[src/rtl/change_dispenser_if.sv]
// Dispense channel between the change dispenser and the hopper driver.
// One record per transfer: denomination index plus unit count, valid/ready handshake.
interface change_dispenser_if #(
  parameter int unsigned COUNT_W = 8
);
  logic               disp_valid;
  logic [2:0]         disp_idx;
  logic [COUNT_W-1:0] disp_count;
  logic               disp_ready;

  modport master (
    output disp_valid,
    output disp_idx,
    output disp_count,
    input  disp_ready
  );

  modport slave (
    input  disp_valid,
    input  disp_idx,
    input  disp_count,
    output disp_ready
  );
endinterface

[src/rtl/change_dispenser.sv]
// Breaks an accepted change amount into denomination records, largest first,
// by repeated subtraction; one compare/subtract per cycle, records over a handshake.
module change_dispenser #(
  parameter logic [15:0] DENOM0  = 16'd10000,
  parameter logic [15:0] DENOM1  = 16'd5000,
  parameter logic [15:0] DENOM2  = 16'd1000,
  parameter logic [15:0] DENOM3  = 16'd500,
  parameter logic [15:0] DENOM4  = 16'd100,
  parameter logic [15:0] DENOM5  = 16'd50,
  parameter logic [15:0] DENOM6  = 16'd10,
  parameter logic [15:0] DENOM7  = 16'd1,
  parameter int unsigned COUNT_W = 8
) (
  input  logic                i_clk,
  input  logic                i_rst,
  input  logic                i_valid,
  input  logic                i_paid,
  input  logic [15:0]         i_change,
  change_dispenser_if.master  disp,
  output logic                o_busy,
  output logic                o_done,
  output logic                o_error,
  output logic                o_overrun
);

  typedef enum logic [1:0] {
    IDLE,
    DIVIDE,
    EMIT,
    DONE
  } state_t;

  state_t             state_q, state_d;
  logic [15:0]        rem_q, rem_d;
  logic [2:0]         idx_q, idx_d;
  logic [COUNT_W-1:0] cnt_q, cnt_d;

  logic               busy_d, done_d, error_d, overrun_d, dvalid_d;
  logic [2:0]         didx_d;
  logic [COUNT_W-1:0] dcount_d;
  logic               busy_q, done_q, error_q, overrun_q, dvalid_q;
  logic [2:0]         didx_q;
  logic [COUNT_W-1:0] dcount_q;

  logic [15:0]        denom;
  logic               rem_ge, rem_zero, cnt_full, cnt_zero, last_idx;

  always_comb begin
    case (idx_q)
      3'd0:    denom = DENOM0;
      3'd1:    denom = DENOM1;
      3'd2:    denom = DENOM2;
      3'd3:    denom = DENOM3;
      3'd4:    denom = DENOM4;
      3'd5:    denom = DENOM5;
      3'd6:    denom = DENOM6;
      default: denom = DENOM7;
    endcase
  end

  assign rem_ge   = (rem_q >= denom);
  assign rem_zero = (rem_q == '0);
  assign cnt_full = (cnt_q == '1);
  assign cnt_zero = (cnt_q == '0);
  assign last_idx = (idx_q == 3'd7);

  // State, datapath and output registers
  always_ff @(posedge i_clk) begin
    if (i_rst) begin
      state_q   <= IDLE;
      rem_q     <= '0;
      idx_q     <= '0;
      cnt_q     <= '0;
      busy_q    <= 1'b0;
      done_q    <= 1'b0;
      error_q   <= 1'b0;
      overrun_q <= 1'b0;
      dvalid_q  <= 1'b0;
      didx_q    <= '0;
      dcount_q  <= '0;
    end else begin
      state_q   <= state_d;
      rem_q     <= rem_d;
      idx_q     <= idx_d;
      cnt_q     <= cnt_d;
      busy_q    <= busy_d;
      done_q    <= done_d;
      error_q   <= error_d;
      overrun_q <= overrun_d;
      dvalid_q  <= dvalid_d;
      didx_q    <= didx_d;
      dcount_q  <= dcount_d;
    end
  end

  // Next-state and datapath update
  always_comb begin
    state_d = state_q;
    rem_d   = rem_q;
    idx_d   = idx_q;
    cnt_d   = cnt_q;
    case (state_q)
      IDLE: begin
        if (i_valid) begin
          idx_d = '0;
          cnt_d = '0;
          if (i_paid && (i_change != '0)) begin
            rem_d   = i_change;
            state_d = DIVIDE;
          end else begin
            // clear any residual left by an earlier unpayable amount so o_error stays low
            rem_d   = '0;
            state_d = DONE;
          end
        end
      end
      DIVIDE: begin
        if (rem_ge) begin
          if (!cnt_full) begin
            rem_d = rem_q - denom;
            cnt_d = cnt_q + COUNT_W'(1);
          end else begin
            state_d = EMIT;
          end
        end else if (!cnt_zero) begin
          state_d = EMIT;
        end else if (rem_zero || last_idx) begin
          state_d = DONE;
        end else begin
          idx_d = idx_q + 3'd1;
        end
      end
      EMIT: begin
        if (disp.disp_ready) begin
          cnt_d = '0;
          if (rem_ge) begin
            state_d = DIVIDE;
          end else if (rem_zero || last_idx) begin
            state_d = DONE;
          end else begin
            idx_d   = idx_q + 3'd1;
            state_d = DIVIDE;
          end
        end
      end
      DONE: begin
        state_d = IDLE;
      end
      default: begin
        state_d = IDLE;
      end
    endcase
  end

  // Outputs are decoded from the next state and registered, so they track state_q exactly
  always_comb begin
    busy_d    = (state_d != IDLE);
    done_d    = (state_d == DONE);
    error_d   = (state_d == DONE) && (rem_d != '0);
    overrun_d = i_valid && (state_q != IDLE);
    dvalid_d  = (state_d == EMIT);
    didx_d    = (state_d == EMIT) ? idx_d : '0;
    dcount_d  = (state_d == EMIT) ? cnt_d : '0;
  end

  assign o_busy          = busy_q;
  assign o_done          = done_q;
  assign o_error         = error_q;
  assign o_overrun       = overrun_q;
  assign disp.disp_valid = dvalid_q;
  assign disp.disp_idx   = didx_q;
  assign disp.disp_count = dcount_q;

endmodule
[src/flat_wrapper.sv]
// flat-port wrapper written by rule: the top's interface ports become plain ports
module change_dispenser_flat 
#(
  parameter logic [15:0] DENOM0  = 16'd10000,
  parameter logic [15:0] DENOM1  = 16'd5000,
  parameter logic [15:0] DENOM2  = 16'd1000,
  parameter logic [15:0] DENOM3  = 16'd500,
  parameter logic [15:0] DENOM4  = 16'd100,
  parameter logic [15:0] DENOM5  = 16'd50,
  parameter logic [15:0] DENOM6  = 16'd10,
  parameter logic [15:0] DENOM7  = 16'd1,
  parameter int unsigned COUNT_W = 8
)
  (i_clk, i_rst, i_valid, i_paid, i_change, o_busy, o_done, o_error, o_overrun, disp_disp_valid, disp_disp_idx, disp_disp_count, disp_disp_ready);
  change_dispenser_if #(.COUNT_W(COUNT_W)) disp_i ();
  input  logic i_clk;
  input  logic i_rst;
  input  logic i_valid;
  input  logic i_paid;
  input  logic [15:0] i_change;
  output logic o_busy;
  output logic o_done;
  output logic o_error;
  output logic o_overrun;
  output wire logic [$bits(disp_i.disp_valid)-1:0] disp_disp_valid;
  output wire logic [$bits(disp_i.disp_idx)-1:0] disp_disp_idx;
  output wire logic [$bits(disp_i.disp_count)-1:0] disp_disp_count;
  input wire logic [$bits(disp_i.disp_ready)-1:0] disp_disp_ready;
  assign disp_disp_valid = disp_i.disp_valid;
  assign disp_disp_idx = disp_i.disp_idx;
  assign disp_disp_count = disp_i.disp_count;
  assign disp_i.disp_ready = disp_disp_ready;
  change_dispenser #(.DENOM0(DENOM0), .DENOM1(DENOM1), .DENOM2(DENOM2), .DENOM3(DENOM3), .DENOM4(DENOM4), .DENOM5(DENOM5), .DENOM6(DENOM6), .DENOM7(DENOM7), .COUNT_W(COUNT_W)) u_core (.i_clk(i_clk), .i_rst(i_rst), .i_valid(i_valid), .i_paid(i_paid), .i_change(i_change), .disp(disp_i), .o_busy(o_busy), .o_done(o_done), .o_error(o_error), .o_overrun(o_overrun));
endmodule
[config.mk]
export PLATFORM = ihp-sg13g2
export DESIGN_NAME = change_dispenser_flat
export DESIGN_NICKNAME = d
export VERILOG_FILES = /design/src/rtl/change_dispenser_if.sv /design/src/rtl/change_dispenser.sv /design/src/flat_wrapper.sv
export SDC_FILE = /design/constraint.sdc
export NUM_CORES = 1
export LEC_CHECK = 0
export BUFFER_PORTS_ARGS = -buffer_cell sg13g2_buf_2
export CAP_MARGIN = 5
export CORE_MARGIN = 20
export CORE_UTILIZATION = 55
export CTS_BUF_LIST = sg13g2_buf_4
export DETAILED_ROUTE_END_ITERATION = 10
export PLACE_DENSITY_LB_ADDON = 0.1
export SLEW_MARGIN = 20
export SYNTH_ARGS = -nofsm -noshare
export SYNTH_HDL_FRONTEND = slang
export SYNTH_SLANG_ARGS = --single-unit
[constraint.sdc]
create_clock -name i_clk -period 2.2 [get_ports i_clk]
set_input_delay 0.55 -clock i_clk [delete_from_list [all_inputs] [get_ports i_clk]]
set_output_delay 0.55 -clock i_clk [all_outputs]
set_load 0.05 [all_outputs]
### Word-level counts from Yosys, hierarchy flattened

Index checks and enable logic that the tools add are counted.

* bits in registers: 45
* input bits: 21
* output and inout bits: 16
* logic and storage cells: 70

* add/subtract/negate cells: 3
* magnitude comparators: 1
* equal/unequal tests: 13
* muxes and demuxes: 28
* bitwise operators: 1
* reductions and logical operators: 13

Operators by type and width (number)
* 14-bit one-hot mux with 7 select lines: 1
* 16-bit 2-to-1 mux: 4
* 8-bit 2-to-1 mux: 4
* 16-bit one-hot mux with 2 select lines: 1
* 16-bit nonzero test: 2
* 8-bit one-hot mux with 3 select lines: 1
* 2-bit 2-to-1 mux: 9
* 3-bit 2-to-1 mux: 6
* 16-bit by 14-bit greater-or-equal comparator with 1-bit output: 1
* 16-bit logical NOT: 1
* 16-bit by 14-bit subtractor with 16-bit output: 1
* 3-bit == test, second input constant: 4
* 3-bit one-hot mux with 3 select lines: 1
* 8-bit by 1-bit adder with 8-bit output, second input constant: 1
* 2-bit == test, second input constant: 4
* 8-bit == test, second input constant: 1
* 8-bit logical NOT: 1
* 2-bit one-hot mux with 4 select lines: 1
* 3-bit by 2-bit == test with 1-bit output, second input constant: 2
* 2-bit nonzero test: 2
* 3-bit by 1-bit adder with 3-bit output, second input constant: 1
* 3-bit by 1-bit == test with 1-bit output, second input constant: 1
* 1-bit logical AND: 3
* 3-bit logical NOT: 1
* 5 further kinds: 5

### Longest topological paths before layout

Gate-level depths: netlist (run 1).

* depth in word-level cells: 9
* depth in mapped cells: 13
* depth with buffers taken out: 10

### Least setup slack after synthesis (run 1)

No wires, ideal clock.

* path type: reg2reg
* from: register u_core.idx_q[1]
* to: register u_core.dcount_q[6] (netlist: u_core.disp.disp_count[6])
* setup time: 0.117 ns
* arrival: 1.729 ns
* data required time: 2.083 ns
* setup slack: 0.354 ns
* stages on the path, launching flop included: 12
* buffers on the path: 1
* period minus slack after synthesis: 1.846 ns
* path through: dfrbpq_1 > buf_8 > xnor2_1 > o21ai_1 > a221oi_1 > a21o_1 > a221oi_1 > o21ai_1 > or4_1 > a21oi_2 > inv_4 > and3_1

* cells in the longest elaborated chain, start to end: 9
* elaborated cells between the ends (all ways): 23
* those cells by class: order compare (1); eq/ne (8); mux (10); bitwise (1); reduce/logical (3)

RTL lines
* from (decl): line change_dispenser.sv:35 `logic [2:0] idx_q, idx_d;`
* from (signal assigned): line change_dispenser.sv:84 `idx_q <= idx_d;`
* 3-bit == test (tied with other cells): line change_dispenser.sv:49 `case (idx_q)`
* 14-bit one-hot mux with 7 select lines or 1-bit logical OR (tied branches): line change_dispenser.sv:49, change_dispenser.sv:127, change_dispenser.sv:138
* 16-bit by 14-bit greater-or-equal comparator with 1-bit output (tied with other cells): line change_dispenser.sv:61 `assign rem_ge = (rem_q >= denom);`
* 2-bit 2-to-1 mux, on equally long branches: line change_dispenser.sv:136, change_dispenser.sv:125
* 2-bit 2-to-1 mux, on equally long branches: line change_dispenser.sv:134, change_dispenser.sv:118
* 2-bit one-hot mux with 4 select lines: line change_dispenser.sv:102 `case (state_q)`
* 2-bit == test: line change_dispenser.sv:163 `dcount_d = (state_d == EMIT) ? cnt_d : '0;`
* 1-bit NOT (no source line)
* 2-bit OR reduction (no source line)
* to (signal assigned): line change_dispenser.sv:92 `dcount_q <= dcount_d;`
* to (decl): line change_dispenser.sv:43 `logic [COUNT_W-1:0] dcount_q;`

Parallel ways exist; a longest one is shown, timed or not.
A chain may end at the register's enable or synchronous reset.

### Worst setup path after layout (run 1)

* from: register u_core.idx_q[1]
* to: register u_core.rem_q[13]

* cells in the longest elaborated chain, start to end: 6
* elaborated cells between the ends (all ways): 13
* those cells by class: add/sub (1); order compare (1); eq/ne (6); mux (4); reduce/logical (1)

RTL lines
* 3-bit == test (tied with other cells): line change_dispenser.sv:49
* 14-bit one-hot mux with 7 select lines *: line change_dispenser.sv:49
* 16-bit by 14-bit subtractor with 16-bit output: line change_dispenser.sv:120 `rem_d = rem_q - denom;`
* 16-bit 2-to-1 mux: line change_dispenser.sv:119 `if (!cnt_full) begin`
* 16-bit 2-to-1 mux *: line change_dispenser.sv:118 `if (rem_ge) begin`
* 16-bit one-hot mux with 2 select lines *: line change_dispenser.sv:102
* to (signal assigned): line change_dispenser.sv:83 `rem_q <= rem_d;`
* to (decl): line change_dispenser.sv:34 `logic [15:0] rem_q, rem_d;`

Mark *: on every way between the ends. The rest lies on a longest branch, timed or not.

==> flow_summary.yaml, run 1 <==
outcome:
  outcome: "finished, final reports clean"
setup_path:
  rr_endpoint: "u_core.rem_q[13]$_SDFF_PP0_"
  cp.arrival_ps: 2250
  cp_data_required_time_ps: 2320
  reg2reg_slack_ps: 70
  setup.worst_path.end: "u_core.rem_q[13]$_SDFF_PP0_"
  r2r_start: "u_core.idx_q[1]$_SDFF_PP0_"
  crit_path_start: "u_core.idx_q[1]$_SDFF_PP0_"
  ff2ff_path_depth: 10
  worstSetupPathType: "reg -> reg"
  end_kind: "register"
  start_kind: "register"
  cp_max_fo: 8
routing:
  totalWireLength_um: 14230
  metal2_length_um: 6709
  wl_metal3_um: 6515
  avgViaCountPerCell: 6.333
  vias: 3749
  ant_nets: 0
  wl_metal4_um: 971
  drt_iter0_drc: 313
  drc: 0
  drt_pre_antenna_iters: 5
  wl_per_cell_um: 24.04
timing:
  finalCriticalPeriod_ps: 2131
  worst_slew_pin_slew_ps: 443.5
  slew_violations: 0
  slew_headroom: 0.8231
  final.period_utilization: 0.9686
  setup_viol: 0
  setup_slack_ps: 69.10
  timing.hold.ws_ps: 338.0
  timing.final.hold_violations: 0
  fmax_mhz: 469.3
  drv_fanout: 0
  clock_skew_ps: 8.429
flow_run:
  maxCapViolations: 0
layout:
  final_nets: 611
  n_antenna_cell: 0
  drive_gt1_frac: 0.1047
  num-fill-cells: 625
  final_cells: 592
  final_common_cell: "buf_1"
  layout_common_cells: "buf_1, o21ai_1, nor2_1, tiehi"
  syn2layout_area_growth_pct: 14.55
floorplan:
  die_width_um: 146.9
  die_area_um2: 21580
  placementRows: 27
  well_tap_count: 0
  io_pins: 37
  core-area_um2: 10880
  die_height_um: 146.9
  start_util: 0.5777
global_routing:
  gr-total-overflow: 0
  antenna_found_initial: 0
  grt_max_degree: 9
  grt_pass1_wl_um: 21950
  grt_pass1_vias: 3626
  grtUsageTotal: 0.08881
synthesis:
  synth.area.top_cells: "dfrbpq_1, o21ai_1, nor2_1"
  ys_seq_elements: 44
  syn_area_per_cell_um2: 13.06
  synthCells: 481
  ys_warn_count: 1
  yosys.area.top_type: "dfrbpq_1"
  synthDistinctLibCells: 36
  synth.top_cell.area_share: 0.3431
  seq_area_frac_synth: 0.3431
  syn-cell-area_um2: 6283
clocking:
  root_buffer: "buf_4"
  cts_made_buffers: 9
  cts_sinks: 44
  clock_path_buffers: 2
  insertion_delay_ps: 240
  path_clk_slew_ps: 50
  hold_buffers: 0
  cts_max_level: 3
  cts_tree: "done"
worst_hold_path:
  min_path_type: "reg -> reg"
  hold_start: "u_core.rem_q[8]$_SDFF_PP0_"
place:
  dp.cells: 573
  dp_slack_ps: 38.90
  routabilityCongestion: 0.4864
  dp_hpwl_um: 11190
  port_buffers: 35
power_and_ir_drop:
  power_density_nw_per_um2: 388.5
  peakVddDrop_mv: 4.070
  leakage_nw: 250.8
[cell families (layout without fill, tap and decap cells)]
kind of cell,Yosys count,in the layout,synth area share
AO/OA/AOI/OAI,140,140,0.2300
XOR/XNOR,13,13,0.03004
buffers and inverters,67,135,0.08029
flip-flops,44,44,0.3431
multiplexers,6,6,0.01733
other,2,45,0.002311
AND/OR/NAND/NOR,209,209,0.2969
[registers in the layout, indices dropped and copies added (netlist names)]
signal / cells
u_core.state_q: 2
u_core.rem_q: 16
u_core.cnt_q: 8
u_core.disp.disp_idx: 3
u_core.disp.disp_valid: 1
u_core.disp.disp_count: 8
u_core.o_busy: 1
u_core.idx_q: 3
u_core.o_overrun: 1
u_core.o_done: 1
[power breakdown]
part	internal, mW	switching (mW)
sequential	1.20	0.0711
clock	0.156	0.198
combinational	0.418	0.749
[synthesized netlist by cell type (all sizes together)]
| cell type | number |
|---|---|
| a22oi | 27 |
| or2 | 5 |
| mux2 | 6 |
| a21o | 17 |
| a221oi | 11 |
| dfrbpq | 44 |
| nand4 | 6 |
| and2 | 15 |
| xnor2 | 10 |
| o21ai | 48 |
| and4 | 2 |
| buf | 40 |
| or4 | 4 |
| nor2b | 18 |
| tiehi | 1 |
| nand2 | 42 |
| tielo | 1 |
| a21oi | 37 |
| nand3b | 3 |
| inv | 27 |
| xor2 | 3 |
| or3 | 1 |
| nor3 | 15 |
| nand2b | 13 |
| nor4 | 16 |
| nand3 | 13 |
| nor2 | 47 |
| and3 | 9 |
[worst min-delay path by stage]
stage,endpoint,cells after the start
3_5_place_dp,u_core.rem_q[8]$_SDFF_PP0_,2
5_1_grt,u_core.rem_q[3]$_SDFF_PP0_,2
2_1_floorplan,u_core.rem_q[3]$_SDFF_PP0_,2
4_1_cts,u_core.rem_q[8]$_SDFF_PP0_,2
6_report,u_core.rem_q[8]$_SDFF_PP0_,2
3_3_place_gp,u_core.rem_q[8]$_SDFF_PP0_,2
[layout make-up]
| cell class | instances | area [um^2] | area share |
|---|---|---|---|
| Clock buffer | 9 | 130.6 | 0.01815 |
| Clock inverter | 4 | 21.77 | 0.003025 |
| Inverter | 27 | 152.4 | 0.02117 |
| Multi-Input combinational cell | 368 | 3625 | 0.5037 |
| Sequential cell | 44 | 2157 | 0.2997 |
| Tie cell | 45 | 326.6 | 0.04537 |
| Timing Repair Buffer | 95 | 783.8 | 0.1089 |
[per-stage QoR]
stage	util	TNS (ps)	cell area, um^2	power (mW)
6_report	0.6618	0	7198	2.796
5_1_grt	0.6618	-85.79	7198	2.945
4_1_cts	0.6555	0	7129	2.754
3_5_place_dp	0.6415	0	6976	2.402
3_3_place_gp	0.6415	0	6976	2.389
2_1_floorplan	-	0	6595	2.107
[worst max-delay path: stages, from the launching register on]
cell,delay (ps)
dfrbpq_1,250
buf_2,170
nand2_2,80
a221oi_1,250
a221oi_1,230
a21oi_1,170
nand4_1,140
o21ai_1,250
mux2_1,240
or4_1,210
nand3_1,50
[metal layers]
metal / GRT usage / share of wire / vias to the layer above
Metal1: - / - / 1895
Metal2: 0.2091 / 0.47 / 1689
Metal3: 0.1488 / 0.46 / 161
Metal4: 0.004942 / 0.068 / 4
Metal5: 0 / 0.0025 / -
[what timing repair did]
| item | 4_1_cts | 5_1_grt |
|---|---|---|
| setup buffers | 0 | 6 |
| resized for setup | 0 | 7 |
| endpoints found under the setup margin | 0 | 19 |
Note: power is estimated with default switching activity, not from simulation.
==> run 2, diff against run 1 <==
--- a/config.mk
+++ b/config.mk
@@ -5,8 +5,8 @@
 export SDC_FILE = /design/constraint.sdc
 export NUM_CORES = 1
 export LEC_CHECK = 0
+export ABC_AREA = 1
 export BUFFER_PORTS_ARGS = -buffer_cell sg13g2_buf_2
-export CAP_MARGIN = 5
 export CORE_MARGIN = 20
 export CORE_UTILIZATION = 55
 export CTS_BUF_LIST = sg13g2_buf_4
==> flow_summary.yaml, run 2 <==
setup_path:
  reg2reg_slack_ps: 2
  start_kind: "register"
  r2r_start: "u_core.idx_q[1]$_SDFF_PP0_"
  cp_data_required_time_ps: 2310
  cp_max_fo: 8
  rr_endpoint: "u_core.cnt_q[2]$_SDFF_PP0_"
  crit_path_start: "u_core.idx_q[1]$_SDFF_PP0_"
  cp_top_family: "simple AND/OR/NAND/NOR gates"
  end_kind: "register"
  worst_path_max_delay_cell: "dfrbpq_2"
  critPathMaxStageDelay_ps: 230
  cp.arrival_ps: 2310
  critPathMostFrequentCell: "nand2_2"
  ff2ff_path_depth: 26
  path_buf_inv: 1
  worstSetupPathType: "reg -> reg"
place:
  dpl_cell_area_um2: 6223
  port_buffers: 35
  routabilityCongestion: 0.4796
  dp_slack_ps: -9.505
  dp_hpwl_um: 9209
power_and_ir_drop:
  leakage_nw: 208.3
  peakVddDrop_mv: 3.893
  power_density_nw_per_um2: 390.4
global_routing:
  grt_max_degree: 9
  grt_pass1_wl_um: 17980
  grt_pass1_vias: 2950
  grtUsageTotal: 0.08034
  antenna_found_initial: 0
  gr-total-overflow: 0
routing:
  drt_pre_antenna_iters: 4
  ant_nets: 0
  drc: 0
  totalWireLength_um: 11820
  wl_per_cell_um: 21.52
  avgViaCountPerCell: 5.561
  vias: 3053
  drt_iter0_drc: 197
timing:
  setup_tns_ps: 0
  timing.final.hold_violations: 0
  fmax_mhz: 454.9
  slew_headroom: 0.8111
  finalCriticalPeriod_ps: 2198
  clock_skew_ps: 10.68
  worst_slew_pin_slew_ps: 473.6
  drv_fanout: 0
  slew_violations: 0
  setup_slack_ps: 1.621
  rsz0062_at_grt: "true"
  final.period_utilization: 0.9993
  timing.hold.ws_ps: 339.2
  setup_viol: 0
worst_hold_path:
  hold_start: "u_core.rem_q[4]$_SDFF_PP0_"
  min_to: "u_core.rem_q[4]$_SDFF_PP0_"
  min_path_type: "reg -> reg"
  min_path_cells: 2
flow_run:
  maxCapViolations: 0
clocking:
  clock_path_buffers: 2
  cts_made_buffers: 9
  cts_tree: "done"
  cts_sinks: 44
  path_clk_slew_ps: 50
  insertion_delay_ps: 240
  root_buffer: "buf_4"
  hold_buffers: 0
  cts_max_level: 3
layout:
  n_antenna_cell: 0
  drive_gt1_frac: 0.2113
  layout_common_cells: "nor2_1, nand2_1, inv_1, buf_1, tiehi"
  largest_register_ffs: 16
  syn2layout_area_growth_pct: 20.20
  final_nets: 568
  final_area_um2: 6693
  top_register: "u_core.rem_q"
synthesis:
  synth_common_cells: "nand2_1, nor2_1, dfrbpq_1, inv_1, a21oi_1"
  syn-cell-area_um2: 5568
  synth.area.top_cells: "dfrbpq_1, nand2_1, nor2_1"
  ys_warn_count: 1
  ys.flop_type: "dfrbpq_1"
  synthCells: 416
  seq_area_frac_synth: 0.3872
  yosys.area.top_type: "dfrbpq_1"
  ys_seq_elements: 44
  yosysMostFrequentCell: "nand2_1"
  syn_area_per_cell_um2: 13.39
  synthDistinctLibCells: 30
  synth.top_cell.area_share: 0.3872
floorplan:
  die_area_um2: 19770
  core-area_um2: 9480
  placementRows: 25
  die_height_um: 140.6
  io_pins: 37
  start_util: 0.5874
  well_tap_count: 0
  die_width_um: 140.6
outcome:
  outcome: "finished, final reports clean"
## run 2: worst max-delay path by stage
| stage | cells past startpoint | slack (ps) | end |
|---|---|---|---|
| after floorplan | 27 | 160 | u_core.disp.disp_count[5]$_SDFF_PP0_ |
| after global placement | 25 | 60 | u_core.rem_q[2]$_SDFF_PP0_ |
| after detailed placement | 25 | -10 | u_core.disp.disp_count[0]$_SDFF_PP0_ |
| after CTS | 26 | 2 | u_core.disp.disp_count[1]$_SDFF_PP0_ |
| after global routing | 26 | -190 | u_core.cnt_q[2]$_SDFF_PP0_ |
| final | 26 | 2 | u_core.cnt_q[2]$_SDFF_PP0_ |
## run 2: report_power, final
part / switching (mW) / internal (mW) / total, mW
Clock: 0.182 / 0.156 / 0.338
Combinational: 0.636 / 0.402 / 1.04
Sequential: 0.0496 / 1.19 / 1.24
Total: 0.867 / 1.75 / 2.61
## run 2: routing by layer
layer | up-vias | global-route usage | wire (um) | share of wire
Metal1 | 1624 | - | - | -
Metal2 | 1349 | 0.2151 | 6715 | 0.57
Metal3 | 80 | 0.1186 | 4628 | 0.39
Metal4 | 0 | 0 | 473 | 0.040
Metal5 | - | 0 | 0 | 0
## run 2: cell families (layout without fill, tap and decap cells)
family,count (synthesis),count (layout),share of synthesized area
AO/OA/AOI/OAI,88,88,0.1572
XOR/XNOR,14,14,0.03650
buffers and inverters,60,150,0.09712
flip-flops,44,44,0.3872
other,2,45,0.002607
AND/OR/NAND/NOR,208,208,0.3194
## run 2: timing repair
action	in CTS	in global routing
pin swaps	2	15
endpoints found under the setup margin	12	40
gates cloned	0	0
gates resized for setup	2	31
setup buffers	4	15
## run 2: final cells by class
class,count,area (um^2)
multi-input cells,310,2925
fillers,484,2787
flip-flops and latches,44,2161
repair buffers,93,881.8
tie cells,45,326.6
inverters,44,246.8
clock buffers,9,130.6
clock inverters,4,21.77
## run 2: through the flow
| stage | std cells | util | power [mW] |
|---|---|---|---|
| floorplan | 459 | - | 1.953 |
| global placement | 517 | 0.6565 | 2.132 |
| detailed placement | 517 | 0.6565 | 2.145 |
| CTS | 534 | 0.6760 | 2.498 |
| global route | 549 | 0.7060 | 2.755 |
| finish | 549 | 0.7060 | 2.613 |
## run 2: worst min-delay path, delay by kind of cell, from the launching register on
kind / cells / cell delay [ps]
compound gates: 1 / 50
flops: 1 / 210
simple gates: 1 / 50
==> run 3, diff against run 2 <==
--- a/config.mk
+++ b/config.mk
@@ -7,6 +7,7 @@
 export LEC_CHECK = 0
 export ABC_AREA = 1
 export BUFFER_PORTS_ARGS = -buffer_cell sg13g2_buf_2
+export CORE_ASPECT_RATIO = 0.9
 export CORE_MARGIN = 20
 export CORE_UTILIZATION = 55
 export CTS_BUF_LIST = sg13g2_buf_4
==> flow_summary.yaml, run 3 (synthesis results as in run 2) <==
outcome:
  violations: "negative setup slack"
  outcome: "finished, violations left"
timing:
  slew_violations: 0
  final.period_utilization: 1.020
  timing.final.hold_violations: 0
  clock_skew_ps: 6.846
  slew_headroom: 0.7983
  setup_slack_ps: -44.70
  finalCriticalPeriod_ps: 2245
  timing.hold.ws_ps: 341.5
  worst_slew_pin_slew_ps: 505.8
  drv_fanout: 0
  setup_viol: 17
  rsz0062_at_grt: "true"
  fmax_mhz: 445.5
routing:
  drt_iter0_drc: 219
  ant_nets: 0
  wl_per_cell_um: 21.41
  avgViaCountPerCell: 5.681
  totalWireLength_um: 11670
  drt_pre_antenna_iters: 4
  vias: 3096
  drc: 0
clocking:
  path_clk_slew_ps: 50
  cts_made_buffers: 9
  insertion_delay_ps: 230
  clock_path_buffers: 2
  cts_sinks: 44
  cts_max_level: 3
  root_buffer: "buf_4"
  cts_tree: "done"
  hold_buffers: 0
setup_path:
  crit_path_start: "u_core.idx_q[2]$_SDFF_PP0_"
  start_kind: "register"
  cp_max_fo: 8
  worstSetupPathType: "reg -> reg"
  critPathMostFrequentCell: "nand2_2"
  critPathMaxStageDelay_ps: 200
  worst_path_max_delay_cell: "dfrbpq_2"
  r2r_start: "u_core.idx_q[2]$_SDFF_PP0_"
  cp.arrival_ps: 2360
  end_kind: "register"
  cp_data_required_time_ps: 2310
  reg2reg_slack_ps: -40
power_and_ir_drop:
  power_density_nw_per_um2: 388.2
  peakVddDrop_mv: 7.416
  p_total_mw: 2.591
  leakage_nw: 203.4
global_routing:
  grtUsageTotal: 0.07745
  grt_pass1_wl_um: 17440
  use_metal4: 0
  grt_pass1_vias: 2926
  gr-total-overflow: 0
  grt_max_degree: 9
  grt_use_metal2: 0.1937
  metal3_usage: 0.1255
  antenna_found_initial: 0
  grt_busiest_layer: "Metal2"
floorplan:
  well_tap_count: 0
  core-area_um2: 9580
  die_area_um2: 19780
  io_pins: 37
  die_width_um: 146.1
  die_height_um: 135.5
  start_util: 0.5813
  placementRows: 24
layout:
  final_util: 0.6966
  top_register: "u_core.rem_q"
  layout_common_cells: "nor2_1, nand2_1, inv_1, tiehi, buf_2"
  final_common_cell: "nor2_1"
  final_nets: 564
  n_antenna_cell: 0
  final_area_um2: 6673
  syn2layout_area_growth_pct: 19.84
  largest_register_ffs: 16
  drive_gt1_frac: 0.2275
place:
  dp_slack_ps: -34.06
  dp_hpwl_um: 9133
  routabilityCongestion: 0.4838
  dpl_cell_area_um2: 6193
  port_buffers: 35
flow_run:
  maxCapViolations: 0
worst_hold_path:
  min_path_type: "reg -> reg"
  hold_start: "u_core.cnt_q[2]$_SDFF_PP0_"
==> run 3: cell count changes in the layout (fill, tap and decap cells not counted), sizes merged <==
cell  previous run  this run
buf            102        98
==> run 3: final cells by class <==
class	count	area, um^2
clock buffer	9	130.6
inverter	44	252.2
timing repair buffer	89	836.4
clock inverter	4	21.77
fill	532	2907
tie	45	326.6
multi-input combinational	310	2945
sequential	44	2161
==> run 3: per-stage QoR <==
step           cells  TNS (ps)
4_1_cts          531         0
2_1_floorplan    459         0
3_5_place_dp     514    -356.9
3_3_place_gp     514         0
5_1_grt          545     -6584
6_report         545    -522.0
==> run 3: layer usage <==
layer / up-vias / wire (um)
Metal5: - / 0
Metal4: 0 / 427
Metal3: 95 / 4992
Metal2: 1386 / 6249
Metal1: 1615 / -
==> run 3: final timing paths <==
check / to / cells past startpoint
min reg2reg: u_core.disp.disp_count[2]$_SDFF_PP0_ / 2
min: u_core.disp.disp_count[2]$_SDFF_PP0_ / 2
max reg2reg: u_core.disp.disp_idx[0]$_SDFF_PP0_ / 26
max: u_core.disp.disp_idx[0]$_SDFF_PP0_ / 26
==> run 3: what timing repair did <==
action | CTS | global route
cloned | 0 | 0
gates resized for setup | 6 | 34
hold endpoints to repair | 0 | 0
pin swaps | 3 | 17
endpoints found under the setup margin | 21 | 40
setup buffers | 4 | 14
==> run 3: critical path, delay by kind of cell (launching register included) <==
kind,cells,cell delay [ps]
compound gates,3,270
buf+inv,3,330
flops,1,200
simple gates,20,1330
==> run 3: power breakdown <==
part           total (mW)  switching (mW)  internal, mW
Combinational        1.01           0.624         0.389
Sequential           1.24          0.0501          1.19
Clock               0.339           0.183         0.156
Total                2.59           0.857          1.73
